This design was run with modified .lib files in place of the original ASAP7 PDK's. Gate delays, capacitances and power were changed (see the excerpt below), so these are not the results of the original ASAP7. The PDK's .lef, .gds and wire RC files are unchanged.

### config.mk
export PLATFORM = asap7
export DESIGN_NAME = sta_path_engine
export DESIGN_NICKNAME = d
export VERILOG_FILES = /design/src/rtl/sta_path_engine.sv
export SDC_FILE = /design/constraint.sdc
export NUM_CORES = 2
export LEC_CHECK = 0
export BUFFER_PORTS_ARGS = -buffer_cell BUFx2_ASAP7_75t_R
export CAP_MARGIN = 30
export CORE_UTILIZATION = 30
export CORNER = WC
export CTS_BUF_LIST = BUFx8_ASAP7_75t_R
export CTS_CLUSTER_SIZE = 12
export DETAILED_ROUTE_END_ITERATION = 10
export PLACE_DENSITY = 0.48
export SLEW_MARGIN = 10
export SYNTH_ARGS = -nofsm -noshare
export SYNTH_HDL_FRONTEND = slang
export SYNTH_SLANG_ARGS = --single-unit
export WC_NLDM_LIB_FILES = /design/modified/asap7sc7p5t_AO_RVT_SS_nldm_211120.lib /design/modified/asap7sc7p5t_INVBUF_RVT_SS_nldm_220122.lib /design/modified/asap7sc7p5t_OA_RVT_SS_nldm_211120.lib /design/modified/asap7sc7p5t_SIMPLE_RVT_SS_nldm_211120.lib /design/modified/asap7sc7p5t_SEQ_RVT_SS_nldm_220123.lib
### constraint.sdc
# times in ps, capacitances in fF
create_clock -name clk -period 2530 [get_ports clk]
set_input_delay 126.5 -clock clk [delete_from_list [all_inputs] [get_ports clk]]
set_output_delay 126.5 -clock clk [all_outputs]
set_load 1 [all_outputs]
### src/rtl/sta_path_engine.sv
// Critical-path engine: loads a node-delay table and an edge list, runs a Kahn-ordered
// longest-path pass from start_node, then streams the worst delay and the path start..end.
module sta_path_engine #(
  parameter int NUM_NODE = 16,
  parameter int NUM_EDGE = 32,
  parameter int DW       = 4,
  parameter int WW       = 8,
  localparam int IW      = $clog2(NUM_NODE)
) (
  input  logic          clk,
  input  logic          rst_n,
  input  logic          in_valid,
  input  logic [DW-1:0] delay,
  input  logic [IW-1:0] source,
  input  logic [IW-1:0] destination,
  input  logic [IW-1:0] start_node,
  input  logic [IW-1:0] end_node,
  output logic          out_valid,
  output logic [WW-1:0] worst_delay,
  output logic [IW-1:0] path,
  output logic [1:0]    err
);

  localparam int CW = $clog2(NUM_NODE + 1);
  localparam int LW = $clog2(NUM_EDGE);

  typedef enum logic [2:0] {S_IDLE, S_LOAD, S_ACCU, S_TRACE, S_OUT} state_t;

  state_t              state_q, state_d;
  logic [LW-1:0]       cnt_q, cnt_d;
  logic [IW-1:0]       start_q, start_d, end_q, end_d;
  logic [IW-1:0]       cur_q, cur_d, sp_q, sp_d;
  logic [NUM_NODE-1:0] adj_q [NUM_NODE];
  logic [NUM_NODE-1:0] adj_d [NUM_NODE];
  logic [CW-1:0]       indeg_q [NUM_NODE];
  logic [CW-1:0]       indeg_d [NUM_NODE];
  logic [DW-1:0]       delay_q [NUM_NODE];
  logic [DW-1:0]       delay_d [NUM_NODE];
  logic [WW-1:0]       acc_q [NUM_NODE];
  logic [WW-1:0]       acc_d [NUM_NODE];
  logic [IW-1:0]       pred_q [NUM_NODE];
  logic [IW-1:0]       pred_d [NUM_NODE];
  logic [IW-1:0]       stk_q [NUM_NODE];
  logic [IW-1:0]       stk_d [NUM_NODE];
  logic [NUM_NODE-1:0] reached_q, reached_d, pending_q, pending_d;
  logic                out_valid_q, out_valid_d;
  logic [WW-1:0]       worst_q, worst_d;
  logic [IW-1:0]       path_q, path_d;
  logic [1:0]          err_q, err_d;

  logic                found;
  logic [IW-1:0]       cand;
  logic [WW-1:0]       sum;

  always_comb begin
    state_d     = state_q;
    cnt_d       = cnt_q;
    start_d     = start_q;
    end_d       = end_q;
    cur_d       = cur_q;
    sp_d        = sp_q;
    adj_d       = adj_q;
    indeg_d     = indeg_q;
    delay_d     = delay_q;
    acc_d       = acc_q;
    pred_d      = pred_q;
    stk_d       = stk_q;
    reached_d   = reached_q;
    pending_d   = pending_q;
    out_valid_d = out_valid_q;
    worst_d     = worst_q;
    path_d      = path_q;
    err_d       = err_q;
    found       = 1'b0;
    cand        = '0;
    sum         = '0;

    // Burst capture; duplicate edges leave indegree untouched.
    if (in_valid && (state_q == S_IDLE || state_q == S_LOAD)) begin
      if (int'(cnt_q) < NUM_NODE) delay_d[IW'(cnt_q)] = delay;
      if (!adj_q[source][destination]) begin
        adj_d[source][destination] = 1'b1;
        indeg_d[destination]       = indeg_q[destination] + 1'b1;
      end
      cnt_d = cnt_q + 1'b1;
    end

    case (state_q)
      S_IDLE: begin
        if (in_valid) begin
          start_d = start_node;
          end_d   = end_node;
          state_d = S_LOAD;
        end
      end
      S_LOAD: begin
        if (in_valid && cnt_q == LW'(NUM_EDGE - 1)) begin
          cnt_d              = '0;
          pending_d          = '1;
          acc_d[start_q]     = WW'(delay_d[start_q]);
          reached_d[start_q] = 1'b1;
          state_d            = S_ACCU;
        end
      end
      S_ACCU: begin
        for (int i = NUM_NODE - 1; i >= 0; i--) begin
          if (pending_q[i] && indeg_q[i] == '0) begin
            found = 1'b1;
            cand  = IW'(i);
          end
        end
        if (found) begin
          pending_d[cand] = 1'b0;
          for (int j = 0; j < NUM_NODE; j++) begin
            if (adj_q[cand][j]) begin
              indeg_d[j] = indeg_q[j] - 1'b1;
              sum        = acc_q[cand] + WW'(delay_q[j]);
              // Strict compare: on a tie the earlier-processed predecessor stays.
              if (reached_q[cand] && sum > acc_q[j]) begin
                acc_d[j]     = sum;
                pred_d[j]    = cand;
                reached_d[j] = 1'b1;
              end
            end
          end
        end else if (|pending_q || !reached_q[end_q]) begin
          out_valid_d = 1'b1;
          worst_d     = '0;
          path_d      = '0;
          err_d       = (|pending_q) ? 2'd1 : 2'd2;
          sp_d        = '0;
          state_d     = S_OUT;
        end else begin
          cur_d   = end_q;
          sp_d    = '0;
          state_d = S_TRACE;
        end
      end
      S_TRACE: begin
        // The stack holds end..second node; start is emitted directly on entry to OUT.
        if (cur_q == start_q) begin
          out_valid_d = 1'b1;
          path_d      = cur_q;
          worst_d     = acc_q[end_q];
          err_d       = 2'd0;
          state_d     = S_OUT;
        end else begin
          stk_d[sp_q] = cur_q;
          sp_d        = sp_q + 1'b1;
          cur_d       = pred_q[cur_q];
        end
      end
      S_OUT: begin
        if (sp_q == '0) begin
          out_valid_d = 1'b0;
          worst_d     = '0;
          path_d      = '0;
          err_d       = 2'd0;
          cnt_d       = '0;
          reached_d   = '0;
          pending_d   = '0;
          for (int i = 0; i < NUM_NODE; i++) begin
            adj_d[i]   = '0;
            indeg_d[i] = '0;
            delay_d[i] = '0;
            acc_d[i]   = '0;
            pred_d[i]  = '0;
          end
          state_d = S_IDLE;
        end else begin
          sp_d    = sp_q - 1'b1;
          path_d  = stk_q[sp_d];
          worst_d = '0;
        end
      end
      default: state_d = S_IDLE;
    endcase
  end

  always_ff @(posedge clk or negedge rst_n) begin
    if (!rst_n) begin
      state_q     <= S_IDLE;
      cnt_q       <= '0;
      start_q     <= '0;
      end_q       <= '0;
      cur_q       <= '0;
      sp_q        <= '0;
      reached_q   <= '0;
      pending_q   <= '0;
      out_valid_q <= 1'b0;
      worst_q     <= '0;
      path_q      <= '0;
      err_q       <= 2'd0;
      for (int i = 0; i < NUM_NODE; i++) begin
        adj_q[i]   <= '0;
        indeg_q[i] <= '0;
        delay_q[i] <= '0;
        acc_q[i]   <= '0;
        pred_q[i]  <= '0;
        stk_q[i]   <= '0;
      end
    end else begin
      state_q     <= state_d;
      cnt_q       <= cnt_d;
      start_q     <= start_d;
      end_q       <= end_d;
      cur_q       <= cur_d;
      sp_q        <= sp_d;
      reached_q   <= reached_d;
      pending_q   <= pending_d;
      out_valid_q <= out_valid_d;
      worst_q     <= worst_d;
      path_q      <= path_d;
      err_q       <= err_d;
      for (int i = 0; i < NUM_NODE; i++) begin
        adj_q[i]   <= adj_d[i];
        indeg_q[i] <= indeg_d[i];
        delay_q[i] <= delay_d[i];
        acc_q[i]   <= acc_d[i];
        pred_q[i]  <= pred_d[i];
        stk_q[i]   <= stk_d[i];
      end
    end
  end

  assign out_valid   = out_valid_q;
  assign worst_delay = worst_q;
  assign path        = path_q;
  assign err         = err_q;

endmodule

### asap7_excerpts/config.mk
# Excerpt of asap7/config.mk
# A value set with ?= is a default, which the design's own settings replace.
export DONT_USE_CELLS          = *x1p*_ASAP7* *xp*_ASAP7*
export DONT_USE_CELLS          += SDF* ICG*
export MIN_ROUTING_LAYER       ?= M2
export MIN_CLK_ROUTING_LAYER   ?= M4
export MAX_ROUTING_LAYER       ?= M7
### asap7_excerpts/tech.lef
# Excerpt of asap7/lef/asap7_tech_1x_201209.lef
LAYER M1
  TYPE ROUTING ;
  DIRECTION VERTICAL ;
  PITCH 0.036 ;
  WIDTH 0.018 ;
END M1
LAYER M2
  TYPE ROUTING ;
  DIRECTION HORIZONTAL ;
  WIDTH 0.018 ;
  PITCH 0.045 0.036 ;
END M2
LAYER M3
  TYPE ROUTING ;
  DIRECTION VERTICAL ;
  PITCH 0.036 ;
  WIDTH 0.018 ;
END M3
LAYER M4
  TYPE ROUTING ;
  DIRECTION HORIZONTAL ;
  PITCH 0.048 ;
  WIDTH 0.024 ;
END M4
LAYER M5
  TYPE ROUTING ;
  DIRECTION VERTICAL ;
  PITCH 0.048 ;
  WIDTH 0.024 ;
END M5
LAYER M6
  TYPE ROUTING ;
  DIRECTION HORIZONTAL ;
  PITCH 0.064 ;
  WIDTH 0.032 ;
END M6
LAYER M7
  TYPE ROUTING ;
  DIRECTION VERTICAL ;
  PITCH 0.064 ;
  WIDTH 0.032 ;
  TYPE ROUTING ;
  DIRECTION VERTICAL ;
END M7
# Excerpt of asap7/lef/asap7sc7p5t_28_R_1x_220121a.lef
SITE asap7sc7p5t
  CLASS CORE ;
  SIZE 0.054 BY 0.270 ;
END asap7sc7p5t
### asap7_excerpts/setRC.tcl
# Excerpt of asap7/setRC.tcl
# Resistance in kohm and capacitance in fF, per um of wire. Final timing uses extracted values instead.
set_layer_rc -layer M2 -resistance 4.62311E-02 -capacitance 1.84542E-01
set_layer_rc -layer M3 -resistance 3.63251E-02 -capacitance 1.53955E-01
set_layer_rc -layer M4 -resistance 2.03083E-02 -capacitance 1.89434E-01
set_layer_rc -layer M5 -resistance 1.93005E-02 -capacitance 1.71593E-01
set_layer_rc -layer M6 -resistance 1.18619E-02 -capacitance 1.76146E-01
set_layer_rc -layer M7 -resistance 1.25311E-02 -capacitance 1.47030E-01
set_wire_rc -signal -resistance 3.23151E-02 -capacitance 1.73323E-01
set_wire_rc -clock -resistance 5.13971E-02 -capacitance 1.44549E-01
### asap7_excerpts/modified/cells.lib
/* modified .lib: these are not the original PDK's values */
/* An excerpt, not the whole library; the values are the modified ones that the flow read. Cells:
   for some kinds of gate, the type with the most total area after synthesis. Some cells of the
   worst setup path after layout are included. Some of that path's arcs have their delay table, with
   only the index points near the path's slews and loads. Further tables are examples, with their
   first few index points only. All files have the units and conditions of the first. Everything
   else is left out. */
/* /design/modified/asap7sc7p5t_AO_RVT_SS_nldm_211120.lib (modified) */
library (asap7sc7p5t_AO_RVT_SS_nldm_211120) {
  delay_model : table_lookup;
  capacitive_load_unit (1,ff);
  leakage_power_unit : "1pW";
  time_unit : "1ps";
  voltage_unit : "1V";
  nom_voltage : 0.63;
  lu_table_template (delay_template_7x7_x1) {
    variable_1 : input_net_transition;
    variable_2 : total_output_net_capacitance;
  }
  cell (AO21x1_ASAP7_75t_R) {
    area : 0.08748;
    leakage_power () {
      value : 813.741;
    }
    pin (Y) {
      direction : output;
      function : "(A1 * A2) + (B)";
    }
    pin (A1) {
      direction : input;
      capacitance : 0.478491;
      rise_capacitance : 0.478491;
      fall_capacitance : 0.471566;
    }
    pin (A2) {
      direction : input;
      capacitance : 0.491274;
      rise_capacitance : 0.491053;
      fall_capacitance : 0.491274;
    }
    pin (B) {
      direction : input;
      capacitance : 0.492101;
      rise_capacitance : 0.488567;
      fall_capacitance : 0.492101;
    }
  }
  cell (AOI211x1_ASAP7_75t_R) {
    area : 0.17496;
    pin (Y) {
      direction : output;
      function : "(!A1 * !B * !C) + (!A2 * !B * !C)";
      timing () {
        related_pin : "A2";
        timing_sense : negative_unate;
        timing_type : combinational;
        cell_fall (delay_template_7x7_x1) {
          index_1 ("20, 40, 80");
          index_2 ("0.72, 1.44");
          values ( \
            "35.8046, 45.1168", \
            "45.5145, 54.8563", \
            "60.9625, 72.7615" \
          );
        }
      }
    }
    pin (A1) {
      direction : input;
      capacitance : 0.70748;
      rise_capacitance : 0.705065;
      fall_capacitance : 0.70748;
    }
    pin (A2) {
      direction : input;
      capacitance : 0.783862;
      rise_capacitance : 0.775026;
      fall_capacitance : 0.783862;
    }
    pin (B) {
      direction : input;
      capacitance : 0.762708;
      rise_capacitance : 0.754585;
      fall_capacitance : 0.762708;
    }
    pin (C) {
      direction : input;
      capacitance : 0.8411;
      rise_capacitance : 0.8411;
      fall_capacitance : 0.838449;
    }
  }
}
/* /design/modified/asap7sc7p5t_INVBUF_RVT_SS_nldm_220122.lib (modified) */
library (asap7sc7p5t_INVBUF_RVT_SS_nldm_211120) {
  lu_table_template (delay_template_7x7_x1) {
    variable_1 : input_net_transition;
    variable_2 : total_output_net_capacitance;
  }
  cell (BUFx2_ASAP7_75t_R) {
    area : 0.0729;
    leakage_power () {
      value : 1037.25;
    }
    pin (Y) {
      direction : output;
      function : "A";
    }
    pin (A) {
      direction : input;
      capacitance : 0.602735;
      rise_capacitance : 0.602735;
      fall_capacitance : 0.602586;
    }
  }
  cell (BUFx5_ASAP7_75t_R) {
    area : 0.11664;
    pin (Y) {
      direction : output;
      function : "A";
      timing () {
        related_pin : "A";
        timing_sense : positive_unate;
        timing_type : combinational;
        cell_rise (delay_template_7x7_x1) {
          index_1 ("160, 320");
          index_2 ("11.52, 23.04, 46.08");
          values ( \
            "114.802, 135.789, 176.544", \
            "147.561, 169.298, 210.146" \
          );
        }
      }
    }
    pin (A) {
      direction : input;
      capacitance : 0.699142;
      rise_capacitance : 0.699089;
      fall_capacitance : 0.699142;
    }
  }
  cell (INVx1_ASAP7_75t_R) {
    area : 0.04374;
    leakage_power () {
      value : 339.436;
    }
    pin (Y) {
      direction : output;
      function : "!A";
      timing () {
        related_pin : "A";
        timing_sense : negative_unate;
        timing_type : combinational;
        cell_fall (delay_template_7x7_x1) {
          index_1 ("160, 320");
          index_2 ("0.72, 1.44");
          values ( \
            "34.0924, 45.6246", \
            "45.6325, 61.8799" \
          );
        }
      }
    }
    pin (A) {
      direction : input;
      capacitance : 0.555615;
      rise_capacitance : 0.555615;
      fall_capacitance : 0.554988;
    }
  }
}
/* /design/modified/asap7sc7p5t_OA_RVT_SS_nldm_211120.lib (modified) */
library (asap7sc7p5t_OA_RVT_SS_nldm_211120) {
  lu_table_template (delay_template_7x7_x1) {
    variable_1 : input_net_transition;
    variable_2 : total_output_net_capacitance;
  }
  power_lut_template (power_template_7x7_x1) {
    variable_1 : input_transition_time;
    variable_2 : total_output_net_capacitance;
  }
  cell (OA21x2_ASAP7_75t_R) {
    area : 0.10206;
    leakage_power () {
      value : 1946.63;
    }
    pin (Y) {
      direction : output;
      function : "(A1 * B) + (A2 * B)";
      timing () {
        related_pin : "A1";
        timing_sense : positive_unate;
        timing_type : combinational;
        cell_rise (delay_template_7x7_x1) {
          index_1 ("5, 10");
          index_2 ("1.44, 2.88");
          values ( \
            "32.3111, 38.5195", \
            "33.9494, 40.1663" \
          );
        }
      }
      internal_power () {
        related_pin : "B";
        when : "(!A1 * A2)";
        rise_power (power_template_7x7_x1) {
          index_1 ("5, 10, 20");
          index_2 ("1.44, 2.88");
          values ( \
            "0.234012, 0.244292", \
            "0.230738, 0.240655", \
            "0.225208, 0.234189" \
          );
        }
      }
    }
    pin (A1) {
      direction : input;
      capacitance : 0.395014;
      rise_capacitance : 0.391415;
      fall_capacitance : 0.395014;
    }
    pin (A2) {
      direction : input;
      capacitance : 0.418051;
      rise_capacitance : 0.418051;
      fall_capacitance : 0.417452;
    }
    pin (B) {
      direction : input;
      capacitance : 0.409338;
      rise_capacitance : 0.409338;
      fall_capacitance : 0.404671;
    }
  }
}
/* /design/modified/asap7sc7p5t_SIMPLE_RVT_SS_nldm_211120.lib (modified) */
library (asap7sc7p5t_SIMPLE_RVT_SS_nldm_211120) {
  lu_table_template (delay_template_7x7_x1) {
    variable_1 : input_net_transition;
    variable_2 : total_output_net_capacitance;
  }
  power_lut_template (power_template_7x7_x1) {
    variable_1 : input_transition_time;
    variable_2 : total_output_net_capacitance;
  }
  cell (AND2x2_ASAP7_75t_R) {
    area : 0.08748;
    leakage_power () {
      value : 1151.81;
    }
    pin (Y) {
      direction : output;
      function : "(A * B)";
      timing () {
        related_pin : "B";
        timing_sense : positive_unate;
        timing_type : combinational;
        cell_rise (delay_template_7x7_x1) {
          index_1 ("40, 80");
          index_2 ("11.52, 23.04");
          values ( \
            "92.0645, 138.485", \
            "104.133, 150.5" \
          );
        }
      }
    }
    pin (A) {
      direction : input;
      capacitance : 0.411696;
      rise_capacitance : 0.411696;
      fall_capacitance : 0.402182;
    }
    pin (B) {
      direction : input;
      capacitance : 0.451157;
      rise_capacitance : 0.450697;
      fall_capacitance : 0.451157;
    }
  }
  cell (FAx1_ASAP7_75t_R) {
    area : 0.20412;
    leakage_power () {
      value : 2385.48;
    }
    pin (CON) {
      direction : output;
      function : "(!A * !B) + (!A * !CI) + (!B * !CI)";
    }
    pin (SN) {
      direction : output;
      function : "(A * B * !CI) + (A * !B * CI) + (!A * B * CI) + (!A * !B * !CI)";
      timing () {
        related_pin : "B";
        timing_sense : non_unate;
        timing_type : combinational;
        cell_rise (delay_template_7x7_x1) {
          index_1 ("40, 80");
          index_2 ("0.72, 1.44, 2.88");
          values ( \
            "94.6257, 126.191, 188.389", \
            "113.148, 147.077, 210.176" \
          );
        }
      }
    }
    pin (A) {
      direction : input;
      capacitance : 1.36195;
      rise_capacitance : 1.36195;
      fall_capacitance : 1.35928;
    }
    pin (B) {
      direction : input;
      capacitance : 1.49021;
      rise_capacitance : 1.48939;
      fall_capacitance : 1.49021;
    }
    pin (CI) {
      direction : input;
      capacitance : 1.13084;
      rise_capacitance : 1.12712;
      fall_capacitance : 1.13084;
    }
  }
  cell (NAND2x1_ASAP7_75t_R) {
    area : 0.08748;
    leakage_power () {
      value : 499.751;
    }
    pin (Y) {
      direction : output;
      function : "(!A) + (!B)";
      timing () {
        related_pin : "B";
        timing_sense : negative_unate;
        timing_type : combinational;
        cell_rise (delay_template_7x7_x1) {
          index_1 ("20, 40");
          index_2 ("0.72, 1.44");
          values ( \
            "25.4446, 32.3636", \
            "33.503, 42.6122" \
          );
        }
      }
      internal_power () {
        related_pin : "B";
        rise_power (power_template_7x7_x1) {
          index_1 ("5, 10, 20");
          index_2 ("0.72, 1.44, 2.88");
          values ( \
            "0.173414, 0.178838, 0.182784", \
            "0.166292, 0.173084, 0.177788", \
            "0.160761, 0.164425, 0.171283" \
          );
        }
      }
    }
    pin (A) {
      direction : input;
      capacitance : 0.961895;
      rise_capacitance : 0.961895;
      fall_capacitance : 0.928117;
    }
    pin (B) {
      direction : input;
      capacitance : 0.961422;
      rise_capacitance : 0.961326;
      fall_capacitance : 0.961422;
    }
  }
  cell (NOR2x1_ASAP7_75t_R) {
    area : 0.08748;
    leakage_power () {
      value : 838.569;
    }
    pin (Y) {
      direction : output;
      function : "(!A * !B)";
    }
    pin (A) {
      direction : input;
      capacitance : 0.930803;
      rise_capacitance : 0.903961;
      fall_capacitance : 0.930803;
    }
    pin (B) {
      direction : input;
      capacitance : 0.946097;
      rise_capacitance : 0.946097;
      fall_capacitance : 0.944392;
    }
  }
  cell (NOR2x2_ASAP7_75t_R) {
    area : 0.1458;
    pin (Y) {
      direction : output;
      function : "(!A * !B)";
      timing () {
        related_pin : "A";
        timing_sense : negative_unate;
        timing_type : combinational;
        cell_rise (delay_template_7x7_x1) {
          index_1 ("80, 160, 320");
          index_2 ("23.04, 46.08");
          values ( \
            "111.089, 190.32", \
            "132.385, 211.765", \
            "164.319, 254.703" \
          );
        }
      }
    }
    pin (A) {
      direction : input;
      capacitance : 1.79203;
      rise_capacitance : 1.74095;
      fall_capacitance : 1.79203;
    }
    pin (B) {
      direction : input;
      capacitance : 1.90795;
      rise_capacitance : 1.90795;
      fall_capacitance : 1.90545;
    }
  }
  cell (OR3x1_ASAP7_75t_R) {
    area : 0.08748;
    leakage_power () {
      value : 997.444;
    }
    pin (Y) {
      direction : output;
      function : "(A) + (B) + (C)";
    }
    pin (A) {
      direction : input;
      capacitance : 0.483278;
      rise_capacitance : 0.483278;
      fall_capacitance : 0.482626;
    }
    pin (B) {
      direction : input;
      capacitance : 0.449595;
      rise_capacitance : 0.443792;
      fall_capacitance : 0.449595;
    }
    pin (C) {
      direction : input;
      capacitance : 0.450053;
      rise_capacitance : 0.442191;
      fall_capacitance : 0.450053;
    }
  }
  cell (OR4x1_ASAP7_75t_R) {
    area : 0.10206;
    pin (Y) {
      direction : output;
      function : "(A) + (B) + (C) + (D)";
      timing () {
        related_pin : "D";
        timing_sense : positive_unate;
        timing_type : combinational;
        cell_rise (delay_template_7x7_x1) {
          index_1 ("20, 40, 80");
          index_2 ("5.76, 11.52");
          values ( \
            "88.0226, 142.408", \
            "97.4398, 151.838", \
            "110.808, 165.29" \
          );
        }
      }
    }
    pin (A) {
      direction : input;
      capacitance : 0.487509;
      rise_capacitance : 0.487509;
      fall_capacitance : 0.48503;
    }
    pin (B) {
      direction : input;
      capacitance : 0.448694;
      rise_capacitance : 0.443063;
      fall_capacitance : 0.448694;
    }
    pin (C) {
      direction : input;
      capacitance : 0.445151;
      rise_capacitance : 0.438193;
      fall_capacitance : 0.445151;
    }
    pin (D) {
      direction : input;
      capacitance : 0.461952;
      rise_capacitance : 0.453456;
      fall_capacitance : 0.461952;
    }
  }
  cell (TIEHIx1_ASAP7_75t_R) {
    area : 0.04374;
    leakage_power () {
      value : 1.08338;
    }
    pin (H) {
      direction : output;
      function : "1";
    }
  }
  cell (XNOR2x2_ASAP7_75t_R) {
    area : 0.16038;
    leakage_power () {
      value : 2099.17;
    }
    pin (Y) {
      direction : output;
      function : "(A * B) + (!A * !B)";
      timing () {
        related_pin : "A";
        timing_sense : positive_unate;
        timing_type : combinational;
        when : "B";
        cell_rise (delay_template_7x7_x1) {
          index_1 ("5, 10, 20");
          index_2 ("1.44, 2.88");
          values ( \
            "35.4485, 41.9905", \
            "36.9196, 43.464", \
            "39.8191, 46.3515" \
          );
        }
      }
    }
    pin (A) {
      direction : input;
      capacitance : 0.929257;
      rise_capacitance : 0.928418;
      fall_capacitance : 0.929257;
    }
    pin (B) {
      direction : input;
      capacitance : 0.884555;
      rise_capacitance : 0.884555;
      fall_capacitance : 0.796857;
    }
  }
}
/* /design/modified/asap7sc7p5t_SEQ_RVT_SS_nldm_220123.lib (modified) */
library (asap7sc7p5t_SEQ_RVT_SS_nldm_220123) {
  lu_table_template (delay_template_7x7) {
    variable_1 : input_net_transition;
    variable_2 : total_output_net_capacitance;
  }
  power_lut_template (passive_power_template_7x1) {
    variable_1 : input_transition_time;
  }
  cell (DFFASRHQNx1_ASAP7_75t_R) {
    area : 0.37908;
    leakage_power () {
      value : 2202.41;
    }
    pin (QN) {
      direction : output;
      function : "IQN";
      timing () {
        related_pin : "CLK";
        timing_sense : non_unate;
        timing_type : rising_edge;
        cell_rise (delay_template_7x7) {
          index_1 ("20, 40");
          index_2 ("2.88, 5.76, 11.52");
          values ( \
            "150.829, 183.631, 240.655", \
            "161, 193.814, 250.929" \
          );
        }
      }
    }
    pin (CLK) {
      direction : input;
      capacitance : 0.416623;
      rise_capacitance : 0.416623;
      fall_capacitance : 0.41606;
      internal_power () {
        when : "(!D * !RESETN * !SETN * !QN)";
        rise_power (passive_power_template_7x1) {
          index_1 ("5, 10");
          values ( \
            "0.256844, 0.254942" \
          );
        }
      }
    }
    pin (D) {
      direction : input;
      capacitance : 0.506699;
      rise_capacitance : 0.506699;
      fall_capacitance : 0.500825;
    }
    pin (RESETN) {
      direction : input;
      capacitance : 0.675864;
      rise_capacitance : 0.675864;
      fall_capacitance : 0.673023;
    }
    pin (SETN) {
      direction : input;
      capacitance : 0.985354;
      rise_capacitance : 0.985354;
      fall_capacitance : 0.984864;
    }
    ff (IQN,IQNN) {
      clear : "!SETN";
      clocked_on : "CLK";
      next_state : "!D";
      preset : "!RESETN";
    }
  }
}
Results with the modified .lib:
After elaboration in Yosys (flattened, before gate mapping)
Cells that the tools add are included.

word-level totals
  input bits = 23
  bits in registers = 727

operators by class
  $lt $le $gt $ge = 38
  reductions and logical operators = 108
  mux-type cells = 262
  add/sub/neg operators = 36
  equal/unequal tests = 48
  bitwise logic cells = 14

operators with widths
  operator             count
  $mux 256             4
  $mux 128             3
  $mux 64              6
  $pmux 128 s3         1
  $mux 8               40
  $mux 80              4
  $mux 4               67
  $or 256x256->256     1
  $mux 16              10
  $pmux 80 s2          1
  $add 8x4->8          16
  $bmux 16 s4          2
  $bwmux 128           1
  $bwmux 64            2
  $gt 8x8->1           16
  $pmux 64 s2          1
  $mux 5               22
  $pmux 16 s3          2
  $reduce_and 6->1     16
  $reduce_and 5->1     18
  $ne 2x2->1 const B   41
  $bwmux 80            1
  $logic_not 5->1      16
  $sub 5x1->5 const B  16
  48 further kinds     199

Logic depth before layout (Yosys ltp)
  depth in word-level cells = 30
  depth in mapped cells = 34
  gate-level depth less buffers = 26

Worst setup path before layout
No wires, ideal clock.

  path type = register to register
  start point = reg indeg_q[40] (netlist name)
  end point = reg acc_q[0] (netlist name)
  path slack = 102.6 ps
  data required time = 2479.5 ps
  data arrival time = 2376.9 ps
  library setup time = 50.5 ps
  stages on the path, launching flop included = 31
  path through = DFFASRHQNx1 AND4x1 AND3x1 OR3x1 NAND2x1 OA31x2 BUFx3 BUFx2 BUFx2 BUFx2 BUFx2 BUFx2 AND2x2 AO21x1 OA211x2 OR3x1 NAND2x1 FAx1 FAx1 OR2x2 OA21x2 AO32x1 MAJx2 MAJx2 OA221x2 OA33x2 BUFx2 NAND2x1 BUFx2 OA21x2 BUFx2

on the way
  cells in the longest elaborated chain, start to end = 20
  elaborated cells on any way between the ends = 40
  those cells by class = 1 x add/sub; 1 x order compare; 3 x eq/ne; 30 x mux; 1 x bitwise; 4 x reduce/logical

RTL lines
  what                                                               RTL line  text
  start, declared                                                    35        logic [CW-1:0] indeg_q [NUM_NODE];
  start signal, assigned by index                                    217       indeg_q[i] <= indeg_d[i];
  $logic_not 5->1 *                                                  107       if (pending_q[i] && indeg_q[i] == '0) begin
  $logic_and 1x1->1 *                                                107
  $mux 4 (8 in a row)                                                107
  $mux 4                                                             88        case (state_q)
  $not 4->5 (not written as such)                                    115, 117
  $bmux 8 s4                                                         117       sum = acc_q[cand] + WW'(delay_q[j]);
  $mux 8 (not written as such) (2 in a row)                          117
  $add 8x4->8                                                        117
  $gt 8x8->1 / $mux 8 (equally long branches)                        119       if (reached_q[cand] && sum > acc_q[j]) begin
  $logic_and 1x1->1 / $mux 8 (equally long branches)                 119, 115
  $ne 2x2->1 (no line) / $mux 128 (equally long branches)            -
  $reduce_and 6->1 (no line) / $pmux 128 s3 (equally long branches)  -
  end signal, assigned by index                                      219       acc_q[i] <= acc_d[i];
  end, declared                                                      39        logic [WW-1:0] acc_q [NUM_NODE];

Mark *: on every way between the ends. The rest lies on a longest branch, timed or not. The select of a mux whose other input is x is not followed.
A chain may end at the register's enable or synchronous reset.

Final worst setup path
  start point = reg indeg_q[50] (netlist name)
  end point = reg acc_q[47] (netlist name)

on the way
  cells in the longest elaborated chain, start to end = 18
  elaborated cells on any way between the ends = 36
  those cells by class = 1 x add/sub; 1 x order compare; 3 x eq/ne; 26 x mux; 1 x bitwise; 4 x reduce/logical

RTL lines
  what                                                               RTL line
  $logic_not 5->1 *                                                  107
  $logic_and 1x1->1 *                                                107
  $mux 4 (6 in a row)                                                107
  $mux 4                                                             88
  $not 4->5 (not written as such)                                    115, 117
  $bmux 8 s4                                                         117
  $mux 8 (not written as such) (2 in a row)                          117
  $add 8x4->8                                                        117
  $gt 8x8->1 / $mux 8 (equally long branches)                        119
  $logic_and 1x1->1 / $mux 8 (equally long branches)                 119, 115
  $ne 2x2->1 (no line) / $mux 128 (equally long branches)            -
  $reduce_and 6->1 (no line) / $pmux 128 s3 (equally long branches)  -

Marked as above.

Cells and area after synthesis, for the excerpt's cell types
cells by type
  cell              count  area (µm²)
  DFFASRHQNx1       726    275.212
  OA21x2            597    60.930
  NAND2x1           559    48.901
  AO21x1            522    45.665
  BUFx2             619    45.125
  NOR2x1            497    43.478
  OR3x1             266    23.270
  INVx1             527    23.051
  AND2x2            250    21.870
  XNOR2x2           109    17.481
  FAx1              32     6.532
  OR4x1             52     5.307
  AOI211x1          19     3.324
  NOR2x2            1      0.146
  TIEHIx1           1      0.044
  other types (39)  1474   180.209
  all cells         6251   800.544

Worst setup path after layout, arc by arc
Loads are pin plus wire capacitance. Wire resistance can move a delay away from a plain table lookup.

start of the path
  path type = register to register
  clock arrival at the launching flip-flop = 222.8 ps

arc by arc
  cell         arc        transitions   input wire delay (ps)  input slew (ps)  output load (fF)  arc delay (ps)  arrival at the output (ps)
  DFFASRHQNx1  CLK to QN  rise to rise  0.0                    32.6             6.31              195.3           418.1
  AND4x1       B to Y     rise to rise  0.6                    162.7            3.53              116.3           535.0
  AND3x2       C to Y     rise to rise  0.9                    81.8             3.92              83.0            618.8
  OR4x1        D to Y     rise to rise  0.4                    52.8             6.97              112.1           731.3
  OR3x1        C to Y     rise to rise  1.1                    160.3            2.28              92.3            824.7
  AND2x2       B to Y     rise to rise  0.4                    59.3             18.85             123.5           948.5
  OR3x1        C to Y     rise to rise  4.7                    190.1            10.95             178.0           1131.3
  NOR2x1       B to Y     rise to fall  1.8                    247.4            0.72              50.5            1183.6
  OR4x1        D to Y     fall to fall  0.1                    54.3             3.91              127.8           1311.4
  NOR2x2       A to Y     fall to rise  1.1                    83.7             23.67             106.1           1418.7
  BUFx5        A to Y     rise to rise  1.7                    215.7            18.54             135.5           1555.8
  NOR2x1       B to Y     rise to fall  10.9                   101.2            1.55              42.8            1609.6
  FAx1         B to SN    fall to rise  0.1                    58.2             1.92              156.4           1766.1
  INVx1        A to Y     rise to fall  0.1                    204.0            1.36              48.6            1814.8
  AND3x1       A to Y     fall to fall  0.2                    56.4             1.96              51.8            1866.8
  NAND2x1      B to Y     fall to rise  0.1                    35.0             0.62              30.3            1897.2
  AO33x2       B2 to Y    rise to rise  0.1                    73.3             0.98              79.7            1976.9
  AO221x1      C to Y     rise to rise  0.2                    39.5             2.24              67.5            2044.6
  AO211x2      A1 to Y    rise to rise  0.1                    63.0             0.91              77.4            2122.1
  AOI211x1     A2 to Y    rise to fall  0.1                    27.9             0.54              37.3            2159.4
  OR3x1        C to Y     fall to fall  0.0                    53.4             0.72              76.4            2235.8
  AO221x1      A1 to Y    fall to fall  0.1                    28.0             5.86              111.0           2346.9
  NAND2x1      A to Y     fall to rise  0.9                    102.8            9.05              152.1           2499.9
  AOI21x1      B to Y     rise to fall  0.7                    223.5            1.01              63.3            2563.9
  AOI21x1      B to Y     fall to rise  0.0                    74.8             0.64              41.3            2605.2

end of the path
  data arrival time = 2605.3 ps
  data required time = 2697.5 ps
  path slack = 92.2 ps

Results with the modified .lib:
==> impl_metrics.toml <==
[outcome]
outcome = "completed"

[synth]
synth_area_sq_um = 801
synth_seq_cells = 726
synth_simple_gate_area_share_pct = 22.1
avgSynthCellArea_sq_um = 0.128
synthAdderAreaFrac_pct = 1.42
synthXorXnorAreaFrac_pct = 2.91
synth_seq_area_share_pct = 34.4
synth-compound-area-share_pct = 30.1
ys.flop_type = "DFFASRHQNx1"
synth-async-reset-ratio_pct = 100
synth_comb_area_leader = "compound AO/OA/AOI/OAI gates"
syn_inst = 6251
yosys_warnings = 1
synth_cell_types = 54

[timing]
worst_pin_slew_ps = 284
finalSetupTns_ps = 0
hold_ws_ps = 25.0
slew_violations = 0
finalCriticalPeriod_ps = 2438
rsz0062_at_grt = "false"
finalHoldViolCount = 0
post-route-period-util_pct = 96.4
max_freq_mhz = 410
maxSlewHeadroom_pct = 11.2
finalSetupViolCount = 0
skew_ps = 20.1

[die]
die_area_sq_mm = 0.00288
rows = 191
die_h_um = 53.7
core_sq_mm = 0.00266
fp.dieW_um = 53.7
pin_count = 38
initial_utilization_pct = 30.1

[global_route]
grt_max_degree = 108
busiest_layer = "M2"
grt_pass1_wl_um = 38300
use_m4_pct = 3.63
grt_use_m2_pct = 26.9
grt_usage_pct = 11.1
grt-ovfl-total = 0
use_m3_pct = 21.9
grt_pass1_vias = 54100

[place]
gp_congestion = 0.628
dp.cells = 7112
post-dp-hpwl_um = 19400
io_buffers = 37

[worst_hold_path]
min-delay-path-class = "in2reg"

[worst_setup_path]
startpoint_type = "flip-flop"
critPathBufInv = 2
cp_slowest_cell = "DFFASRHQNx1"
cp-endpoint = "acc_q[47]"
crit_cells = 24
timing.critical_path.mode_cell = "OR3x1"
reg2reg_depth = 24
crit_type = "reg2reg"
ff2ff_setup_slack_ps = 92
crit_path_max_incr_delay_ps = 195
reg2reg_from = "indeg_q[50]"
worstSetupStartpoint = "indeg_q[50]"
cp_cell_sequence = "AND4x1 -> AND3x2 -> OR4x1 -> OR3x1 -> AND2x2 -> OR3x1 -> NOR2x1 -> OR4x1 -> NOR2x2 -> BUFx5 -> NOR2x1 -> FAx1 -> INVx1 -> AND3x1 -> NAND2x1 -> AO33x2 -> AO221x1 -> AO211x2 -> AOI211x1 -> OR3x1 -> AO221x1 -> NAND2x1 -> AOI21x1 -> AOI21x1"
required_ps = 2697
reg2reg_to = "acc_q[47]"
cp.arrival_ps = 2605
crit_fanout = 18
crit_family = "simple AND/OR/NAND/NOR gates"
critPathCaptureType = "flip-flop"

[clocking]
clk_pin_slew_ps = 33
clock-sinks = 726
cts_root_buf = "BUFx8"
clk_latency_ps = 227
clk_path_buf_depth = 3
cts-htree-levels = 3
cts_setup_buffers = 0
hold_buffers = 30
cts_buffers = 88
cts_tree = "done"

[drt]
wire_per_inst_um = 3.83
firstDrtPassIters = 4
drc_errors = 0
detail_route.iter0.violations = 1767
viasPerCell = 8.93
vias = 65200
ant_nets = 0
drt_wl_total_um = 27900

[finish]
layoutNonFillerInstCount = 7305
antennaDiodeCount = 0
fin_nets = 6716
fill_cells = 12700
final_util_pct = 31.7
area_growth_syn_to_layout_pct = 5.48
drive_gt1_share_pct = 31.0

[run]
maxCapViolations = 0
## cells by family (layout without fill, tap and decap cells)
family                     Yosys count  after routing
other                                1            726
AOI/OAI and AO/OA                 2152           2152
DFF                                726            726
xor gates and xnor gates           145            145
adders and majority gates           69             69
and+or+nand+nor                   1965           1965
buffers and inverters             1193            947
## per-layer routing
layer / vias up / wire length [um]
M3: 4679 / 13100
M4: 437 / 3190
M2: 38300 / 10900
M1: 21800 / -
M5: 14 / 712
M7: - / 4
M6: 4 / 13
## cells in the final DEF, fill, tap and decap left out, types with 67 or more instances in the layout
master	count
DFFASRHQNx1	726
TIEHIx1	726
OA21x2	597
NAND2x1	559
INVx1	546
AO21x1	517
NOR2x1	497
OA211x2	431
OR3x1	266
AND2x2	250
BUFx2	194
AND3x1	157
AO32x1	122
BUFx8	112
XNOR2x2	109
AOI21x1	95
AO221x1	77
OAI21x1	67
## synthesized netlist by cell type, types with 20 or more instances
cell / n / area (sq um)
OA222x2: 33 / 5.77
NAND2x1: 559 / 48.9
OA22x2: 61 / 8.89
AO32x1: 122 / 14.2
OAI22x1: 26 / 3.79
OA211x2: 431 / 50.3
OR2x2: 59 / 5.16
OA21x2: 597 / 60.9
AO221x1: 78 / 11.4
OAI21x1: 67 / 7.81
AND2x2: 250 / 21.9
INVx1: 527 / 23.1
XNOR2x2: 109 / 17.5
NOR2x1: 497 / 43.5
BUFx3: 36 / 3.15
AOI22x1: 20 / 2.92
AND3x1: 158 / 13.8
AND4x1: 64 / 6.53
DFFASRHQNx1: 726 / 275
OR3x1: 266 / 23.3
FAx1: 32 / 6.53
OR4x1: 52 / 5.31
BUFx2: 619 / 45.1
XOR2x2: 35 / 5.61
AOI21x1: 95 / 11.1
MAJx2: 37 / 4.86
AO21x1: 522 / 45.7
## sequential cells by signal (all words and copies together), names as in the netlist, 5 cells and up
name         cells
adj_q          256
acc_q          128
indeg_q         80
delay_q         64
pred_q          64
stk_q           63
pending_q       16
reached_q       16
worst_delay      8
cnt_q            5
## worst register-to-register path, stage delays in order (launching register included)
cell	delay (ps)
DFFASRHQNx1	195
AND4x1	117
AND3x2	84
OR4x1	112
OR3x1	93
AND2x2	124
OR3x1	183
NOR2x1	52
OR4x1	128
NOR2x2	107
BUFx5	137
NOR2x1	54
FAx1	157
INVx1	49
AND3x1	52
NAND2x1	30
AO33x2	80
AO221x1	68
AO211x2	77
AOI211x1	37
OR3x1	76
AO221x1	111
NAND2x1	153
AOI21x1	64
AOI21x1	41
## layout make-up
class / count / area, sq um / share of cell area (%)
clock inverters: 50 / 3.41 / 0.404
inverters: 528 / 23.2 / 2.74
clock buffers: 109 / 19.1 / 2.26
well taps: 575 / 16.8 / 1.99
repair buffers: 260 / 22.4 / 2.66
tie cells: 726 / 31.8 / 3.76
flip-flops and latches: 726 / 275 / 32.6
multi-input cells: 4331 / 453 / 53.6
## worst min-delay path by stage
| stage | startpoint | to | cells past startpoint |
|---|---|---|---|
| floorplan | rst_n | acc_q[0] | 0 |
| global placement | err[1] | err[1] | 1 |
| detailed placement | err[1] | err[1] | 1 |
| CTS | delay[0] | delay_q[0] | 2 |
| global route | delay[0] | delay_q[12] | 2 |
| finish | delay[0] | delay_q[12] | 2 |
## through the flow
stage / setup WS (ps) / cell area [sq um]
4_1_cts: 133 / 844
6_report: 92.2 / 844
3_3_place_gp: 159 / 819
2_1_floorplan: 103 / 832
5_1_grt: 40.0 / 844
3_5_place_dp: 149 / 819
Power is left out: the tool's default activity adds up to more than one toggle a clock period on the data nets, which glitch-free logic cannot reach.
